## src/rtl/fwd_hazard_unit_if.sv

```systemverilog
// ID-stage instruction fields into the forwarding/hazard unit and its
// operand-select, stall and statistics outputs back to the pipeline.
interface fwd_hazard_unit_if #(
    parameter int REG_BITS = 5,
    parameter int CNT_BITS = 16
);
    logic [REG_BITS-1:0] id_rn;
    logic [REG_BITS-1:0] id_rm;
    logic [REG_BITS-1:0] id_rd;
    logic                id_use_rn;
    logic                id_use_rm;
    logic                id_reg_write;
    logic                id_mem_read;
    logic                flush;
    logic [1:0]          fwd_a;
    logic [1:0]          fwd_b;
    logic                stall;
    logic [CNT_BITS-1:0] stall_cnt;

    modport master (
        output id_rn, id_rm, id_rd, id_use_rn, id_use_rm, id_reg_write, id_mem_read, flush,
        input  fwd_a, fwd_b, stall, stall_cnt
    );

    modport slave (
        input  id_rn, id_rm, id_rd, id_use_rn, id_use_rm, id_reg_write, id_mem_read, flush,
        output fwd_a, fwd_b, stall, stall_cnt
    );
endinterface

```

## src/rtl/fwd_hazard_unit.sv

```systemverilog
// Forwarding and load-use hazard controller: shadows rd/control bits of the
// EX, MEM and WB instructions and drives EX operand selects and the stall.
module fwd_hazard_unit #(
    parameter int REG_BITS = 5,
    parameter int ZERO_REG = 31,
    parameter int CNT_BITS = 16
) (
    input logic               clk,
    input logic               reset,
    fwd_hazard_unit_if.slave  bus
);
    localparam logic [REG_BITS-1:0] ZERO = REG_BITS'(ZERO_REG);

    logic [REG_BITS-1:0] ex_rd_q, ex_rd_d, ex_rn_q, ex_rn_d, ex_rm_q, ex_rm_d;
    logic                ex_use_rn_q, ex_use_rn_d, ex_use_rm_q, ex_use_rm_d;
    logic                ex_reg_write_q, ex_reg_write_d, ex_mem_read_q, ex_mem_read_d;
    logic [REG_BITS-1:0] mem_rd_q, mem_rd_d, wb_rd_q, wb_rd_d;
    logic                mem_reg_write_q, mem_reg_write_d, wb_reg_write_q, wb_reg_write_d;
    logic [CNT_BITS-1:0] stall_cnt_q, stall_cnt_d;
    logic                hazard;
    logic                stall;

    // MEM holds the younger producer, so it is checked before WB.
    function automatic logic [1:0] fwd_sel(
        input logic                use_src,
        input logic [REG_BITS-1:0] src,
        input logic                mem_wr,
        input logic [REG_BITS-1:0] mem_rd,
        input logic                wb_wr,
        input logic [REG_BITS-1:0] wb_rd
    );
        if (!use_src || src == ZERO) return 2'b00;
        if (mem_wr && mem_rd == src) return 2'b01;
        if (wb_wr && wb_rd == src)   return 2'b10;
        return 2'b00;
    endfunction

    always_comb begin
        hazard = ex_mem_read_q && ex_reg_write_q && (ex_rd_q != ZERO) &&
                 ((bus.id_use_rn && bus.id_rn == ex_rd_q) ||
                  (bus.id_use_rm && bus.id_rm == ex_rd_q));
        // Gated by reset so the stall never reflects ID inputs while in reset.
        stall = hazard && !bus.flush && reset;
    end

    assign bus.stall     = stall;
    assign bus.stall_cnt = stall_cnt_q;
    assign bus.fwd_a = fwd_sel(ex_use_rn_q, ex_rn_q, mem_reg_write_q, mem_rd_q,
                               wb_reg_write_q, wb_rd_q);
    assign bus.fwd_b = fwd_sel(ex_use_rm_q, ex_rm_q, mem_reg_write_q, mem_rd_q,
                               wb_reg_write_q, wb_rd_q);

    always_comb begin
        mem_rd_d        = ex_rd_q;
        mem_reg_write_d = ex_reg_write_q;
        wb_rd_d         = mem_rd_q;
        wb_reg_write_d  = mem_reg_write_q;

        ex_rd_d        = ZERO;
        ex_rn_d        = ZERO;
        ex_rm_d        = ZERO;
        ex_use_rn_d    = 1'b0;
        ex_use_rm_d    = 1'b0;
        ex_reg_write_d = 1'b0;
        ex_mem_read_d  = 1'b0;
        if (!stall && !bus.flush) begin
            ex_rd_d        = bus.id_rd;
            ex_rn_d        = bus.id_rn;
            ex_rm_d        = bus.id_rm;
            ex_use_rn_d    = bus.id_use_rn;
            ex_use_rm_d    = bus.id_use_rm;
            ex_reg_write_d = bus.id_reg_write;
            ex_mem_read_d  = bus.id_mem_read;
        end

        stall_cnt_d = stall_cnt_q;
        if (stall && stall_cnt_q != {CNT_BITS{1'b1}}) begin
            stall_cnt_d = stall_cnt_q + CNT_BITS'(1);
        end
    end

    always_ff @(posedge clk) begin
        if (!reset) begin
            ex_rd_q         <= ZERO;
            ex_rn_q         <= ZERO;
            ex_rm_q         <= ZERO;
            ex_use_rn_q     <= 1'b0;
            ex_use_rm_q     <= 1'b0;
            ex_reg_write_q  <= 1'b0;
            ex_mem_read_q   <= 1'b0;
            mem_rd_q        <= ZERO;
            mem_reg_write_q <= 1'b0;
            wb_rd_q         <= ZERO;
            wb_reg_write_q  <= 1'b0;
            stall_cnt_q     <= '0;
        end else begin
            ex_rd_q         <= ex_rd_d;
            ex_rn_q         <= ex_rn_d;
            ex_rm_q         <= ex_rm_d;
            ex_use_rn_q     <= ex_use_rn_d;
            ex_use_rm_q     <= ex_use_rm_d;
            ex_reg_write_q  <= ex_reg_write_d;
            ex_mem_read_q   <= ex_mem_read_d;
            mem_rd_q        <= mem_rd_d;
            mem_reg_write_q <= mem_reg_write_d;
            wb_rd_q         <= wb_rd_d;
            wb_reg_write_q  <= wb_reg_write_d;
            stall_cnt_q     <= stall_cnt_d;
        end
    end
endmodule

```

## src/flat_wrapper.sv

```systemverilog
// flat-port wrapper written by rule: the top's interface ports become plain ports
module fwd_hazard_unit_flat 
#(
    parameter int REG_BITS = 5,
    parameter int ZERO_REG = 31,
    parameter int CNT_BITS = 16
)
  (clk, reset, bus_id_rn, bus_id_rm, bus_id_rd, bus_id_use_rn, bus_id_use_rm, bus_id_reg_write, bus_id_mem_read, bus_flush, bus_fwd_a, bus_fwd_b, bus_stall, bus_stall_cnt);
  fwd_hazard_unit_if #(.REG_BITS(REG_BITS), .CNT_BITS(CNT_BITS)) bus_i ();
  input logic clk;
  input logic reset;
  input wire logic [$bits(bus_i.id_rn)-1:0] bus_id_rn;
  input wire logic [$bits(bus_i.id_rm)-1:0] bus_id_rm;
  input wire logic [$bits(bus_i.id_rd)-1:0] bus_id_rd;
  input wire logic [$bits(bus_i.id_use_rn)-1:0] bus_id_use_rn;
  input wire logic [$bits(bus_i.id_use_rm)-1:0] bus_id_use_rm;
  input wire logic [$bits(bus_i.id_reg_write)-1:0] bus_id_reg_write;
  input wire logic [$bits(bus_i.id_mem_read)-1:0] bus_id_mem_read;
  input wire logic [$bits(bus_i.flush)-1:0] bus_flush;
  output wire logic [$bits(bus_i.fwd_a)-1:0] bus_fwd_a;
  output wire logic [$bits(bus_i.fwd_b)-1:0] bus_fwd_b;
  output wire logic [$bits(bus_i.stall)-1:0] bus_stall;
  output wire logic [$bits(bus_i.stall_cnt)-1:0] bus_stall_cnt;
  assign bus_i.id_rn = bus_id_rn;
  assign bus_i.id_rm = bus_id_rm;
  assign bus_i.id_rd = bus_id_rd;
  assign bus_i.id_use_rn = bus_id_use_rn;
  assign bus_i.id_use_rm = bus_id_use_rm;
  assign bus_i.id_reg_write = bus_id_reg_write;
  assign bus_i.id_mem_read = bus_id_mem_read;
  assign bus_i.flush = bus_flush;
  assign bus_fwd_a = bus_i.fwd_a;
  assign bus_fwd_b = bus_i.fwd_b;
  assign bus_stall = bus_i.stall;
  assign bus_stall_cnt = bus_i.stall_cnt;
  fwd_hazard_unit #(.REG_BITS(REG_BITS), .ZERO_REG(ZERO_REG), .CNT_BITS(CNT_BITS)) u_core (.clk(clk), .reset(reset), .bus(bus_i));
endmodule
```

## config.mk

```make
export PLATFORM = ihp-sg13g2
export DESIGN_NAME = fwd_hazard_unit_flat
export DESIGN_NICKNAME = d
export VERILOG_FILES = /design/src/rtl/fwd_hazard_unit_if.sv /design/src/rtl/fwd_hazard_unit.sv /design/src/flat_wrapper.sv
export SDC_FILE = /design/constraint.sdc
export NUM_CORES = 1
export LEC_CHECK = 0
export BUFFER_PORTS_ARGS = -buffer_cell sg13g2_buf_2
export CAP_MARGIN = 20
export CORE_UTILIZATION = 27
export CTS_BUF_LIST = sg13g2_buf_16
export DETAILED_ROUTE_END_ITERATION = 6
export PLACE_DENSITY = 0.53
export SLEW_MARGIN = 30
export SYNTH_ARGS = -nofsm -noshare
export SYNTH_HDL_FRONTEND = slang
export SYNTH_SLANG_ARGS = --single-unit
```

## constraint.sdc

```tcl
create_clock -name clk -period 1.35 [get_ports clk]
set_input_delay 0.27 -clock clk [delete_from_list [all_inputs] [get_ports clk]]
set_output_delay 0.27 -clock clk [all_outputs]
set_load 0.1 [all_outputs]
```

==> out/results.md, run 1 <==
| Parameter | This run | Unit |
|---|---|---|
| Number of register bits inferred by synthesis | 47 | - |
| Clock slew seen by the registers of the worst setup and hold paths | 0.02 | ns |
| Req. time, crit path | 1.08 | ns |
| Area fraction of the dominant cell type after synthesis | 52.77 | % |
| Unrepaired setup endpoints after global routing | true | - |
| Max Buffers Root-to-Sink | 2 | - |
| Clock latency reported for the late side of the worst-skew pair | 0.16 | ns |
| # Max-Cap Violations | 0 | - |
| First-pass GRT wire length | 12750 | um |
| Mean Syn Cell Area | 18.41 | um^2 |
| Overall via count from detail_route | 1901 | - |
| Min-delay worst type | input port to flip-flop | - |
| Launch point of the critical path | u_core.ex_rm_q[2]$_SDFF_PN1_ | - |
| Tmin final | 1.342 | ns |
| Quantity of I/O buffers inserted on ports | 42 | - |
| Worst-path cell with the longest stage delay | sg13g2_dfrbpq_1 | - |
| Worst Setup End Kind | output pin | - |
| DRC violation count after routing | 0 | - |
| Post-Synthesis Cell Area | 4364 | um^2 |
| Final Max Slew Viols | 0 | - |
| Filler cells | 1024 | - |
| Post-layout nets | 389 | - |
| Die Area | 26290 | um^2 |
| Via count of the first global-routing pass | 2021 | - |
| Utilization of the core after routing | 37.71 | % |
| Max FO, Critical Path | 3 | - |
| Routed length on Metal2 | 4328 | um |
| Tap cells | 0 | - |
| Setup slack at placement | -0.04174 | ns |
| Outcome | finished, final reports clean | - |
| Delay of the slowest cell on the worst path | 0.21 | ns |
| Number of diodes added for antenna fixing | 0 | - |
| Hold_buf cts | 0 | - |
| H-tree level count | 3 | - |
| Proportion of layout cells with a drive suffix above 1 | 28.49 | % |
| Number of max-fanout violations in the final report | 0 | - |
| Cell type with the highest aggregate area in the netlist | sg13g2_dfrbpq_1 | - |
| Proportion of synthesized chip area in sequential cells | 52.77 | % |
| Post-Synthesis Cells | 237 | - |
| Detailed-route vias per instance | 5.110 | - |
| Drt pass-1 iters | 4 | - |
| Critical hold path startpoint | bus_id_mem_read | - |
| Count of endpoints failing setup in the final report | 0 | - |
| Total global-route track usage | 4.338 | % |
| Dominant register cell in the synthesized netlist | sg13g2_dfrbpq_1 | - |
| Total detailed-routing wirelength | 7916 | um |
| Dpl hpwl | 6273 | um |
| Routed wl Metal4 | 299 | um |
| Area of the placeable core | 15810 | um^2 |
| Remaining antenna violation count after routing | 0 | - |
| Antenna violations before repair | 0 | - |
| Total length of routed Metal3 wires | 3287 | um |
| Peak Freq | 745.2 | MHz |
| Vert. Die Dim | 162.1 | um |
| Routed WL per cell | 21.28 | um |
| Cell row count | 33 | - |
| Starting density of the core | 27.61 | % |
| Final worst setup slack | 0.008049 | ns |
| Worst IR Drop VDD | 7703 | uV |
| Rel. slew slack | 91.16 | % |
| Area contributors post-synth | sg13g2_dfrbpq_1, sg13g2_xor2_1, sg13g2_mux2_1, sg13g2_nor2_1, sg13g2_or2_1 | - |
| Width of the die | 162.1 | um |
| TritonCTS clock tree | done | - |
| Final count of hold timing violations | 0 | - |
| Clock root buffer | sg13g2_buf_16 | - |
| Launching point of the worst reg2reg path | u_core.ex_rd_q[3]$_SDFF_PN1_ | - |
| Critical-path cell list | xor2_1 -> nor4_2 -> nand3_1 -> nor2b_2 -> and4_1 -> buf_8 | - |
| Post-synthesis cell type count | 34 | - |
| Total gr overflow | 0 | - |
| Detailed Route Iter0 Violations | 89 | - |
| Number of cells after detailed placement | 349 | - |
| RePlAce Congestion | 0.4764 | - |
| Worst Max-Slew Pin Slew | 0.2217 | ns |
| Critical Path AT | 1.07 | ns |
| Number of primary I/O pins | 43 | - |
| Final period util | 99.40 | % |
| Number of sinks driven by the clock tree | 47 | - |
| Static Leak | 647.1 | nW |
| Fin Clk Skew | 0.006073 | ns |
| Setup crit start kind | flip-flop | - |
| Maximum number of pins on one net before global-route repair | 9 | - |
| Area growth, synth to finish | 36.59 | % |
| Critical path type | flip-flop to output pin | - |
| Number of buffers inserted during clock tree synthesis | 9 | - |
| Syn. warnings | 1 | - |
| Power density over the cells | 576.6 | nW/um^2 |
| Cell Count, Final, Fillers Out | 372 | - |
[state kept, by name, summed over array words and instances, names as in the netlist]
| signal | flops |
|---|---|
| u_core.bus.stall_cnt | 16 |
| u_core.ex_mem_read_q | 1 |
| u_core.ex_rd_q | 5 |
| u_core.ex_reg_write_q | 1 |
| u_core.ex_rm_q | 5 |
| u_core.ex_rn_q | 5 |
| u_core.ex_use_rm_q | 1 |
| u_core.ex_use_rn_q | 1 |
| u_core.mem_rd_q | 5 |
| u_core.mem_reg_write_q | 1 |
| u_core.wb_rd_q | 5 |
| u_core.wb_reg_write_q | 1 |
[layout by cell type (no fill, tap or decap), types with 2 or more instances in the layout]
master,n
sg13g2_a21oi_1,7
sg13g2_and2_1,12
sg13g2_and4_1,4
sg13g2_and4_2,3
sg13g2_buf_1,33
sg13g2_buf_16,10
sg13g2_buf_2,40
sg13g2_buf_4,3
sg13g2_buf_8,6
sg13g2_dfrbpq_1,19
sg13g2_dfrbpq_2,28
sg13g2_inv_1,20
sg13g2_mux2_1,8
sg13g2_nand2_1,5
sg13g2_nand2b_1,10
sg13g2_nand3_1,4
sg13g2_nand4_1,10
sg13g2_nor2_1,17
sg13g2_nor2_2,3
sg13g2_nor2b_2,2
sg13g2_nor3_1,5
sg13g2_nor3_2,2
sg13g2_nor4_2,6
sg13g2_o21ai_1,9
sg13g2_or2_1,15
sg13g2_or3_1,5
sg13g2_tiehi,47
sg13g2_xnor2_1,8
sg13g2_xor2_1,22
[cell type report]
cell class | count | area, um^2 | area share (%)
inverter | 14 | 78.02 | 1.309
timing repair buffer | 83 | 832.8 | 13.97
clock inverter | 7 | 38.10 | 0.6393
clock buffer | 9 | 408.2 | 6.849
multi-input combinational | 165 | 1909 | 32.02
sequential | 47 | 2353 | 39.48
tie | 47 | 341.1 | 5.723
[path summary, 6_finish.rpt]
| check | cells past startpoint | endpoint | slack [ns] |
|---|---|---|---|
| worst max-delay path | 6 | bus_fwd_b[1] | 0.008 |
| worst min-delay path | 3 | u_core.ex_mem_read_q$_SDFF_PN0_ | 0.26 |
| worst max register to register | 8 | u_core.bus.stall_cnt[11]$_SDFFE_PN0P_ | 0.07 |
| worst min register to register | 1 | u_core.mem_reg_write_q$_SDFF_PN0_ | 0.28 |
[report_power, final]
| group | total (mW) | internal (mW) | switching [mW] |
|---|---|---|---|
| combinational | 0.158 | 0.0786 | 0.0797 |
| clock | 1.42 | 0.984 | 0.434 |
| sequential | 1.86 | 1.84 | 0.0186 |
| total | 3.44 | 2.90 | 0.532 |
[worst max-delay path, delay by kind of cell, from the launching register on]
kind | cells | cell delay, ns
and+or+nand+nor | 4 | 0.47
xor gates and xnor gates | 1 | 0.12
buffers and inverters | 1 | 0.11
DFF | 1 | 0.21
[kinds of logic after synthesis]
logic type      count (synthesis)  share of synthesized area, %
mux                             8                         3.326
compound gates                 19                         4.116
flops                          47                         52.77
simple gates                  108                         24.28
other cells                     1                        0.1663
buf+inv                        24                         5.364
xor+xnor                       30                         9.979
[metal layers]
metal   up-vias  global-route usage, %  part of all wire, %
Metal5        -                      0                    0
Metal4        0                0.08627                  3.8
Metal3       39                  6.560                   42
Metal2      803                  11.25                   55
Metal1     1059                      -                    -
[cells in the mapped netlist (2+ instances only)]
library cell     instances
sg13g2_dfrbpq_1         47
sg13g2_xor2_1           22
sg13g2_nor2_1           20
sg13g2_or2_1            15
sg13g2_inv_1            13
sg13g2_and2_1           12
sg13g2_nand2b_1         10
sg13g2_nand4_1          10
sg13g2_o21ai_1           9
sg13g2_a21oi_1           8
sg13g2_mux2_1            8
sg13g2_xnor2_1           8
sg13g2_nor3_1            7
sg13g2_nor4_1            6
sg13g2_nand2_1           5
sg13g2_or3_1             5
sg13g2_and4_1            4
sg13g2_buf_8             4
sg13g2_nand3_1           4
sg13g2_and4_2            3
sg13g2_buf_1             2
sg13g2_buf_2             2
sg13g2_buf_4             2
[metrics by stage]
stage / power [mW] / TNS, ns / hold WS [ns] / instance area (um^2)
after floorplan: 1.960 / -0.1224 / 0.2582 / 4752
after global placement: 2.009 / -0.4489 / 0.2720 / 5289
after detailed placement: 2.012 / -0.2487 / 0.2748 / 5289
after CTS: 3.457 / 0 / 0.2524 / 5864
after global routing: 3.539 / -0.2604 / 0.2626 / 5960
final: 3.437 / 0 / 0.2580 / 5960
[what timing repair did]
action | 4_1_cts | 5_1_grt
cloned | 0 | 0
setup buffers | 3 | 4
endpoints found under the hold margin | 0 | 0
gates resized for setup | 16 | 16
endpoints found under the setup margin | 5 | 15
pin swaps | 5 | 12
No activity file was read; power rests on OpenSTA's default activity.
==> inputs of run 2 (changes only) <==
- SETUP_SLACK_MARGIN: unset -> 0.5
==> run 2 against run 1 <==
Fmax grew 0.27%. Highest routed layer is now Metal5. Cell count grew 5.6%. Clock power is essentially flat. Largest power group unchanged. Via count grew 4.7%. Critical endpoint is now bus_stall. Largest cell class unchanged. First-iteration DRC count grew 1.1%.
==> out/results.md, run 2 (synthesized netlist as in run 1, its figures left out) <==
| Parameter | This run | Unit | Change |
|---|---|---|---|
| Utilization of the core after routing | 41.25 | % | +3.5 points |
| Proportion of layout cells with a drive suffix above 1 | 36.39 | % | +7.9 points |
| Via count of the first global-routing pass | 1975 | - | -2.3% |
| Critical-path cell list | xor2_1 -> nor4_2 -> a22oi_1 -> buf_4 -> nor2_2 -> buf_16 | - |  |
| Cell Count, Final, Fillers Out | 393 | - | +5.6% |
| Area growth, synth to finish | 49.44 | % |  |
| Filler cells | 988 | - | -3.5% |
| Routed WL per cell | 21.82 | um | +2.5% |
| H-tree level count | 3 | - | unchanged |
| Post-layout nets | 410 | - | +5.4% |
| Number of diodes added for antenna fixing | 0 | - | unchanged |
| Die Area | 26290 | um^2 | unchanged |
| Final Cell Area | 6521 | um^2 | +9.4% |
| Detailed-route vias per instance | 5.064 | - | -0.91% |
| Cell row count | 33 | - | unchanged |
| Worst-path cell with the longest stage delay | sg13g2_dfrbpq_2 | - |  |
| Detailed Route Iter0 Violations | 90 | - | +1.1% |
| Peak Freq | 747.2 | MHz | +0.27% |
| Internal power contribution | 2.932 | mW | +0.95% |
| Outcome | finished, final reports clean | - |  |
| Number of max-fanout violations in the final report | 0 | - | unchanged |
| Setup crit start kind | flip-flop | - |  |
| Final period util | 99.13 | % | -0.27 points |
| Unrepaired setup endpoints after global routing | true | - |  |
| Tap cells | 0 | - | unchanged |
| Cell Area, Placed | 5356 | um^2 | +1.3% |
| TritonCTS clock tree | done | - |  |
| Number of buffers inserted during clock tree synthesis | 9 | - | unchanged |
| Min-delay worst type | input port to flip-flop | - |  |
| Total gr overflow | 0 | - | unchanged |
| Number of primary I/O pins | 43 | - | unchanged |
| Critical path type | flip-flop to output pin | - |  |
| DRC violation count after routing | 0 | - | unchanged |
| Worst IR Drop VDD | 16070 | uV | +110% |
| Total detailed-routing wirelength | 8575 | um | +8.3% |
| Clock latency reported for the late side of the worst-skew pair | 0.16 | ns | about the same |
| Area of the placeable core | 15810 | um^2 | unchanged |
| Part of the total power dissipated in the clock network | 40.9 | % | -0.4 points |
| Fin Clk Skew | 0.002692 | ns | -0.003381 ns |
| RePlAce Congestion | 0.4742 | - | -0.46% |
| Sequential cell fraction of total power | 53.6 | % | -0.5 points |
| Total global-route track usage | 4.368 | % | +0.030 points |
| Remaining antenna violation count after routing | 0 | - | unchanged |
| Max FO, Critical Path | 3 | - | unchanged |
| Clock root buffer | sg13g2_buf_16 | - |  |
| First-pass GRT wire length | 12690 | um | -0.51% |
| Overall via count from detail_route | 1990 | - | +4.7% |
| Critical Path AT | 1.07 | ns | about the same |
| Width of the die | 162.1 | um | unchanged |
| Hold_buf cts | 0 | - | unchanged |
| Quantity of I/O buffers inserted on ports | 42 | - | unchanged |
| Tmin final | 1.338 | ns | -0.003679 ns |
| Vert. Die Dim | 162.1 | um | unchanged |
| Final Max Slew Viols | 0 | - | unchanged |
| Most frequent standard cell in the layout excluding fill and tap cells | sg13g2_tiehi | - |  |
| Dpl hpwl | 6194 | um | -1.3% |
| Delay of the slowest cell on the worst path | 0.20 | ns | about the same |
| # Max-Cap Violations | 0 | - | unchanged |
| Rel. slew slack | 92.98 | % | +1.8 points |
| Flip-flop count of the largest register after layout | 16 | - | unchanged |
| Number of cells after detailed placement | 346 | - | -0.86% |
| Maximum number of pins on one net before global-route repair | 9 | - | unchanged |
| Static Leak | 625.1 | nW | -3.4% |
| Count of endpoints failing setup in the final report | 0 | - | unchanged |
| Req. time, crit path | 1.08 | ns | about the same |
| Worst Setup End Kind | output pin | - |  |
| Power density over the cells | 533.3 | nW/um^2 | -7.5% |
| Final count of hold timing violations | 0 | - | unchanged |
| Worst Max-Slew Pin Slew | 0.1759 | ns | -0.04580 ns |
| Most used cells in the layout excluding fill and tap cells | sg13g2_tiehi, sg13g2_buf_1, sg13g2_dfrbpq_2 | - |  |
| Net switching power | 545.4 | uW | +2.5% |
| Starting density of the core | 27.61 | % | unchanged |
| Fraction of power consumed by combinational cells | 5.5 | % | +0.9 points |
| Antenna violations before repair | 0 | - | unchanged |
| Max Buffers Root-to-Sink | 2 | - | unchanged |
| Net switching fraction of the power | 15.68 | % | +0.20 points |
| Post-Route Setup TNS | 0 | ns | unchanged |
| Clock slew seen by the registers of the worst setup and hold paths | 0.02 | ns | about the same |
| Drt pass-1 iters | 4 | - | unchanged |
| Number of sinks driven by the clock tree | 47 | - | unchanged |
run 2: cell count changes in the layout (fill, tap and decap cells not counted), moves of 7 or more:
cell             before  now
sg13g2_buf_2         40   29
sg13g2_buf_1         33   40
sg13g2_buf_8          6   17
sg13g2_buf_4          3   15
sg13g2_dfrbpq_2      28   35
sg13g2_dfrbpq_1      19   12
run 2: worst paths after layout:
check / startpoint / to / slack [ns] / cells after the start
setup reg to reg: u_core.ex_rd_q[0]$_SDFF_PN1_ / u_core.bus.stall_cnt[11]$_SDFFE_PN0P_ / 0.06 / 8
hold / removal: bus_id_reg_write / u_core.ex_reg_write_q$_SDFF_PN0_ / 0.26 / 3
setup / recovery: u_core.ex_rd_q[0]$_SDFF_PN1_ / bus_stall / 0.01 / 6
hold reg to reg: u_core.ex_reg_write_q$_SDFF_PN0_ / u_core.mem_reg_write_q$_SDFF_PN0_ / 0.29 / 1
run 2: timing repair:
action	in CTS	in global routing
setup buffers	11	20
pin swaps	12	28
resized for setup	43	33
endpoints found under the setup margin	56	42
run 2: stage by stage:
step	power [mW]	hold WS [ns]	worst slack, ns
after CTS	3.484	0.2553	0.02414
after global routing	3.587	0.2571	-0.07148
final	3.478	0.2613	0.01173
after global placement	2.018	0.2787	-0.04248
after floorplan	1.965	0.2582	-0.08483
after detailed placement	2.020	0.2790	-0.04320
run 2: layout make-up:
| class | instances | area, um^2 | area share, % |
|---|---|---|---|
| clock inverter | 7 | 38.10 | 0.5843 |
| inverter | 14 | 78.02 | 1.196 |
| multi-input combinational | 165 | 1981 | 30.38 |
| clock buffer | 9 | 408.2 | 6.260 |
| sequential | 47 | 2366 | 36.28 |
| timing repair buffer | 104 | 1308 | 20.06 |
| tie | 47 | 341.1 | 5.231 |
run 2: worst max-delay path, delay by kind of cell, from the launching register on:
kind / cells / cell delay (ns)
buffers and inverters: 2 / 0.22
AO/OA/AOI/OAI: 1 / 0.10
XOR/XNOR: 1 / 0.11
flip-flops: 1 / 0.20
AND/OR/NAND/NOR: 2 / 0.27
run 2: routing by layer:
layer	part of all wire (%)	wire length [um]	track usage [%]
Metal5	0.012	1	0
Metal2	57	4906	11.20
Metal4	1.4	119	0
Metal3	41	3547	6.773
run 2: power by group through the flow:
stage                     Clock [mW]  Sequential (mW)  Combinational (mW)
after floorplan                    0             1.86               0.102
after global placement             0             1.87               0.148
after detailed placement           0             1.87               0.150
after CTS                       1.45             1.86               0.169
after global routing            1.51             1.86               0.212
final                           1.42             1.86               0.192
==> inputs of run 3 (changes only) <==
- CORE_UTILIZATION: 27 -> 56
- PLACE_DENSITY: 0.53 -> 0.84
==> run 3 against run 2 <==
The run now ends with negative setup slack unresolved. Power is 0.68% lower. Count of clock-buffer cells in the layout stayed put. Register-to-register slack worse by 0.07 ns. Die area is 42% lower. Largest cell class unchanged.
==> out/results.md, run 3 (synthesized netlist as in run 1, its figures left out) <==
| Parameter | This run | Unit | Change |
|---|---|---|---|
| H-tree level count | 3 | - | unchanged |
| Critical path type | flip-flop to output pin | - |  |
| Outcome | finished, violations left | - |  |
| Setup slack at placement | -0.09958 | ns | -0.05637 ns |
| Number of primary I/O pins | 43 | - | unchanged |
| Final Max Slew Viols | 0 | - | unchanged |
| Number of sinks driven by the clock tree | 47 | - | unchanged |
| Clock latency reported for the late side of the worst-skew pair | 0.16 | ns | about the same |
| TritonCTS clock tree | done | - |  |
| Tmin final | 1.396 | ns | +0.05790 ns |
| Total gr overflow | 0 | - | unchanged |
| Critical hold path startpoint | bus_id_mem_read | - |  |
| Total detailed-routing wirelength | 9367 | um | +9.2% |
| Most frequent standard cell in the layout excluding fill and tap cells | sg13g2_tiehi | - |  |
| Filler cells | 242 | - | -76% |
| Static Leak | 125.8 | nW | -80% |
| Clock root buffer | sg13g2_buf_16 | - |  |
| Launching point of the worst reg2reg path | u_core.ex_rd_q[4]$_SDFF_PN1_ | - |  |
| Min-delay worst type | input port to flip-flop | - |  |
| Overall via count from detail_route | 2084 | - | +4.7% |
| Number of buffers inserted during clock tree synthesis | 9 | - | unchanged |
| Power density over the cells | 552.6 | nW/um^2 | +3.6% |
| Starting density of the core | 59.74 | % | +32 points |
| Tap cells | 0 | - | unchanged |
| Internal power contribution | 2.913 | mW | -0.63% |
| Fin Clk Skew | 0.003352 | ns | +0.0006597 ns |
| Worst IR Drop VDD | 4741 | uV | -71% |
| Rel. slew slack | 91.24 | % | -1.7 points |
| Peak Freq | 716.2 | MHz | -4.1% |
| Antenna violations before repair | 0 | - | unchanged |
| Number of max-fanout violations in the final report | 0 | - | unchanged |
| Post-layout nets | 391 | - | -4.6% |
| Unrepaired setup endpoints after global routing | true | - |  |
| Sequential cell fraction of total power | 53.8 | % | +0.2 points |
| Vert. Die Dim | 123.3 | um | -24% |
| Launch point of the critical path | u_core.ex_rd_q[4]$_SDFF_PN1_ | - |  |
| Setup crit start kind | flip-flop | - |  |
| Most used cells in the layout excluding fill and tap cells | sg13g2_tiehi, sg13g2_dfrbpq_2, sg13g2_buf_2 | - |  |
| Detailed Route Iter0 Violations | 93 | - | +3.3% |
| Clock slew seen by the registers of the worst setup and hold paths | 0.02 | ns | about the same |
| Net switching power | 540.5 | uW | -0.89% |
| Final worst setup slack | -0.04617 | ns | -0.05790 ns |
| Failing checks | negative setup slack | - |  |
| Cell row count | 22 | - | -33% |
| Drt pass-1 iters | 4 | - | unchanged |
| Final count of hold timing violations | 0 | - | unchanged |
| Final period util | 103.4 | % | +4.3 points |
| Net switching fraction of the power | 15.65 | % | -0.034 points |
| Count of endpoints failing setup in the final report | 9 | - | +9 |
| Die Area | 15200 | um^2 | -42% |
| Worst Setup End Kind | output pin | - |  |
| Remaining antenna violation count after routing | 0 | - | unchanged |
| Detailed-route vias per instance | 5.572 | - | +10% |
| Quantity of I/O buffers inserted on ports | 42 | - | unchanged |
| Req. time, crit path | 1.08 | ns | about the same |
| Dpl hpwl | 5748 | um | -7.2% |
| Max FO, Critical Path | 4 | - | +1 |
| RePlAce Congestion | 0.4963 | - | +4.7% |
| DRC violation count after routing | 0 | - | unchanged |
| Total global-route track usage | 8.297 | % | +3.9 points |
| Area of the placeable core | 7305 | um^2 | -54% |
| Area growth, synth to finish | 43.24 | % |  |
| Maximum number of pins on one net before global-route repair | 9 | - | unchanged |
| Worst hold slack across all endpoints | 0.2624 | ns | +0.001080 ns |
| Proportion of layout cells with a drive suffix above 1 | 34.49 | % | -1.9 points |
| Part of the total power dissipated in the clock network | 40.9 | % | about the same |
| Number of diodes added for antenna fixing | 0 | - | unchanged |
| Max Buffers Root-to-Sink | 2 | - | unchanged |
| Worst Max-Slew Pin Slew | 0.2197 | ns | +0.04372 ns |
| Via count of the first global-routing pass | 2095 | - | +6.1% |
| Critical Path AT | 1.13 | ns | +0.06 ns |
| First-pass GRT wire length | 13960 | um | +10% |
| Fraction of power consumed by combinational cells | 5.3 | % | -0.2 points |
| Flip-flop count of the largest register after layout | 16 | - | unchanged |
| Width of the die | 123.3 | um | -24% |
| Routed WL per cell | 25.05 | um | +15% |
| Post-Route Setup TNS | -0.1336 | ns | -0.1336 ns |
| # Max-Cap Violations | 0 | - | unchanged |
## run 3: changes by cell type in the layout (fill, tap and decap cells not counted)
cell and change:
sg13g2_a21oi_1 +4, sg13g2_dfrbpq_2 -5, sg13g2_a21oi_2 -4, sg13g2_dfrbpq_1 +5, sg13g2_and3_2 -1, sg13g2_and3_1 +1
sg13g2_buf_4 +4, sg13g2_buf_8 -8, sg13g2_buf_1 -15
## run 3: cell type report
type / instances / area (um^2) / area share (%)
multi-input cells: 165 / 1960 / 31.35
tie cells: 47 / 341.1 / 5.457
repair buffers: 85 / 1069 / 17.10
clock buffers: 9 / 408.2 / 6.531
clock inverters: 7 / 38.10 / 0.6096
inverters: 14 / 78.02 / 1.248
flip-flops and latches: 47 / 2357 / 37.71
## run 3: worst max-delay path, cell delays in order (launching register included)
cell	delay [ns]
sg13g2_dfrbpq_1	0.21
sg13g2_xor2_1	0.13
sg13g2_nor4_2	0.14
sg13g2_a22oi_1	0.14
sg13g2_buf_4	0.11
sg13g2_nor2_2	0.11
sg13g2_buf_16	0.12
## run 3: power groups by stage
stage / registers [mW] / clock network, mW / logic (mW)
floorplan: 1.86 / 0 / 0.102
global placement: 1.87 / 0 / 0.135
detailed placement: 1.87 / 0 / 0.140
CTS: 1.86 / 1.43 / 0.159
global route: 1.86 / 1.48 / 0.200
finish: 1.86 / 1.41 / 0.183
## run 3: timing repair
| item | CTS | global route |
|---|---|---|
| hold buffers | 0 | 0 |
| pin swaps | 12 | 14 |
| resized for setup | 49 | 12 |
| gates cloned | 0 | 0 |
| setup endpoints to repair | 62 | 49 |
| setup buffers | 13 | 6 |
## run 3: final timing paths
path              depth (start not counted)  slack [ns]                           endpoint
setup / recovery                          6       -0.05                          bus_stall
hold reg to reg                           1        0.28  u_core.mem_reg_write_q$_SDFF_PN0_
hold / removal                            3        0.26    u_core.ex_mem_read_q$_SDFF_PN0_
setup reg to reg                         10       -0.01       u_core.ex_rd_q[1]$_SDFF_PN1_
## run 3: per-layer routing
| layer | wire length [um] | up-vias | track usage [%] |
|---|---|---|---|
| Metal1 | - | 1060 | - |
| Metal2 | 5365 | 946 | 23.07 |
| Metal3 | 3559 | 78 | 11.61 |
| Metal4 | 442 | 0 | 0 |
| Metal5 | 0 | - | 0 |
## run 3: through the flow
step / power (mW) / util, % / std cells / cell area (um^2)
4_1_cts: 3.447 / 83.78 / 368 / 6120
5_1_grt: 3.540 / 85.57 / 374 / 6251
2_1_floorplan: 1.965 / - / 283 / 4790
6_report: 3.454 / 85.57 / 374 / 6251
3_5_place_dp: 2.009 / 71.93 / 339 / 5255
3_3_place_gp: 2.004 / 71.93 / 339 / 5255
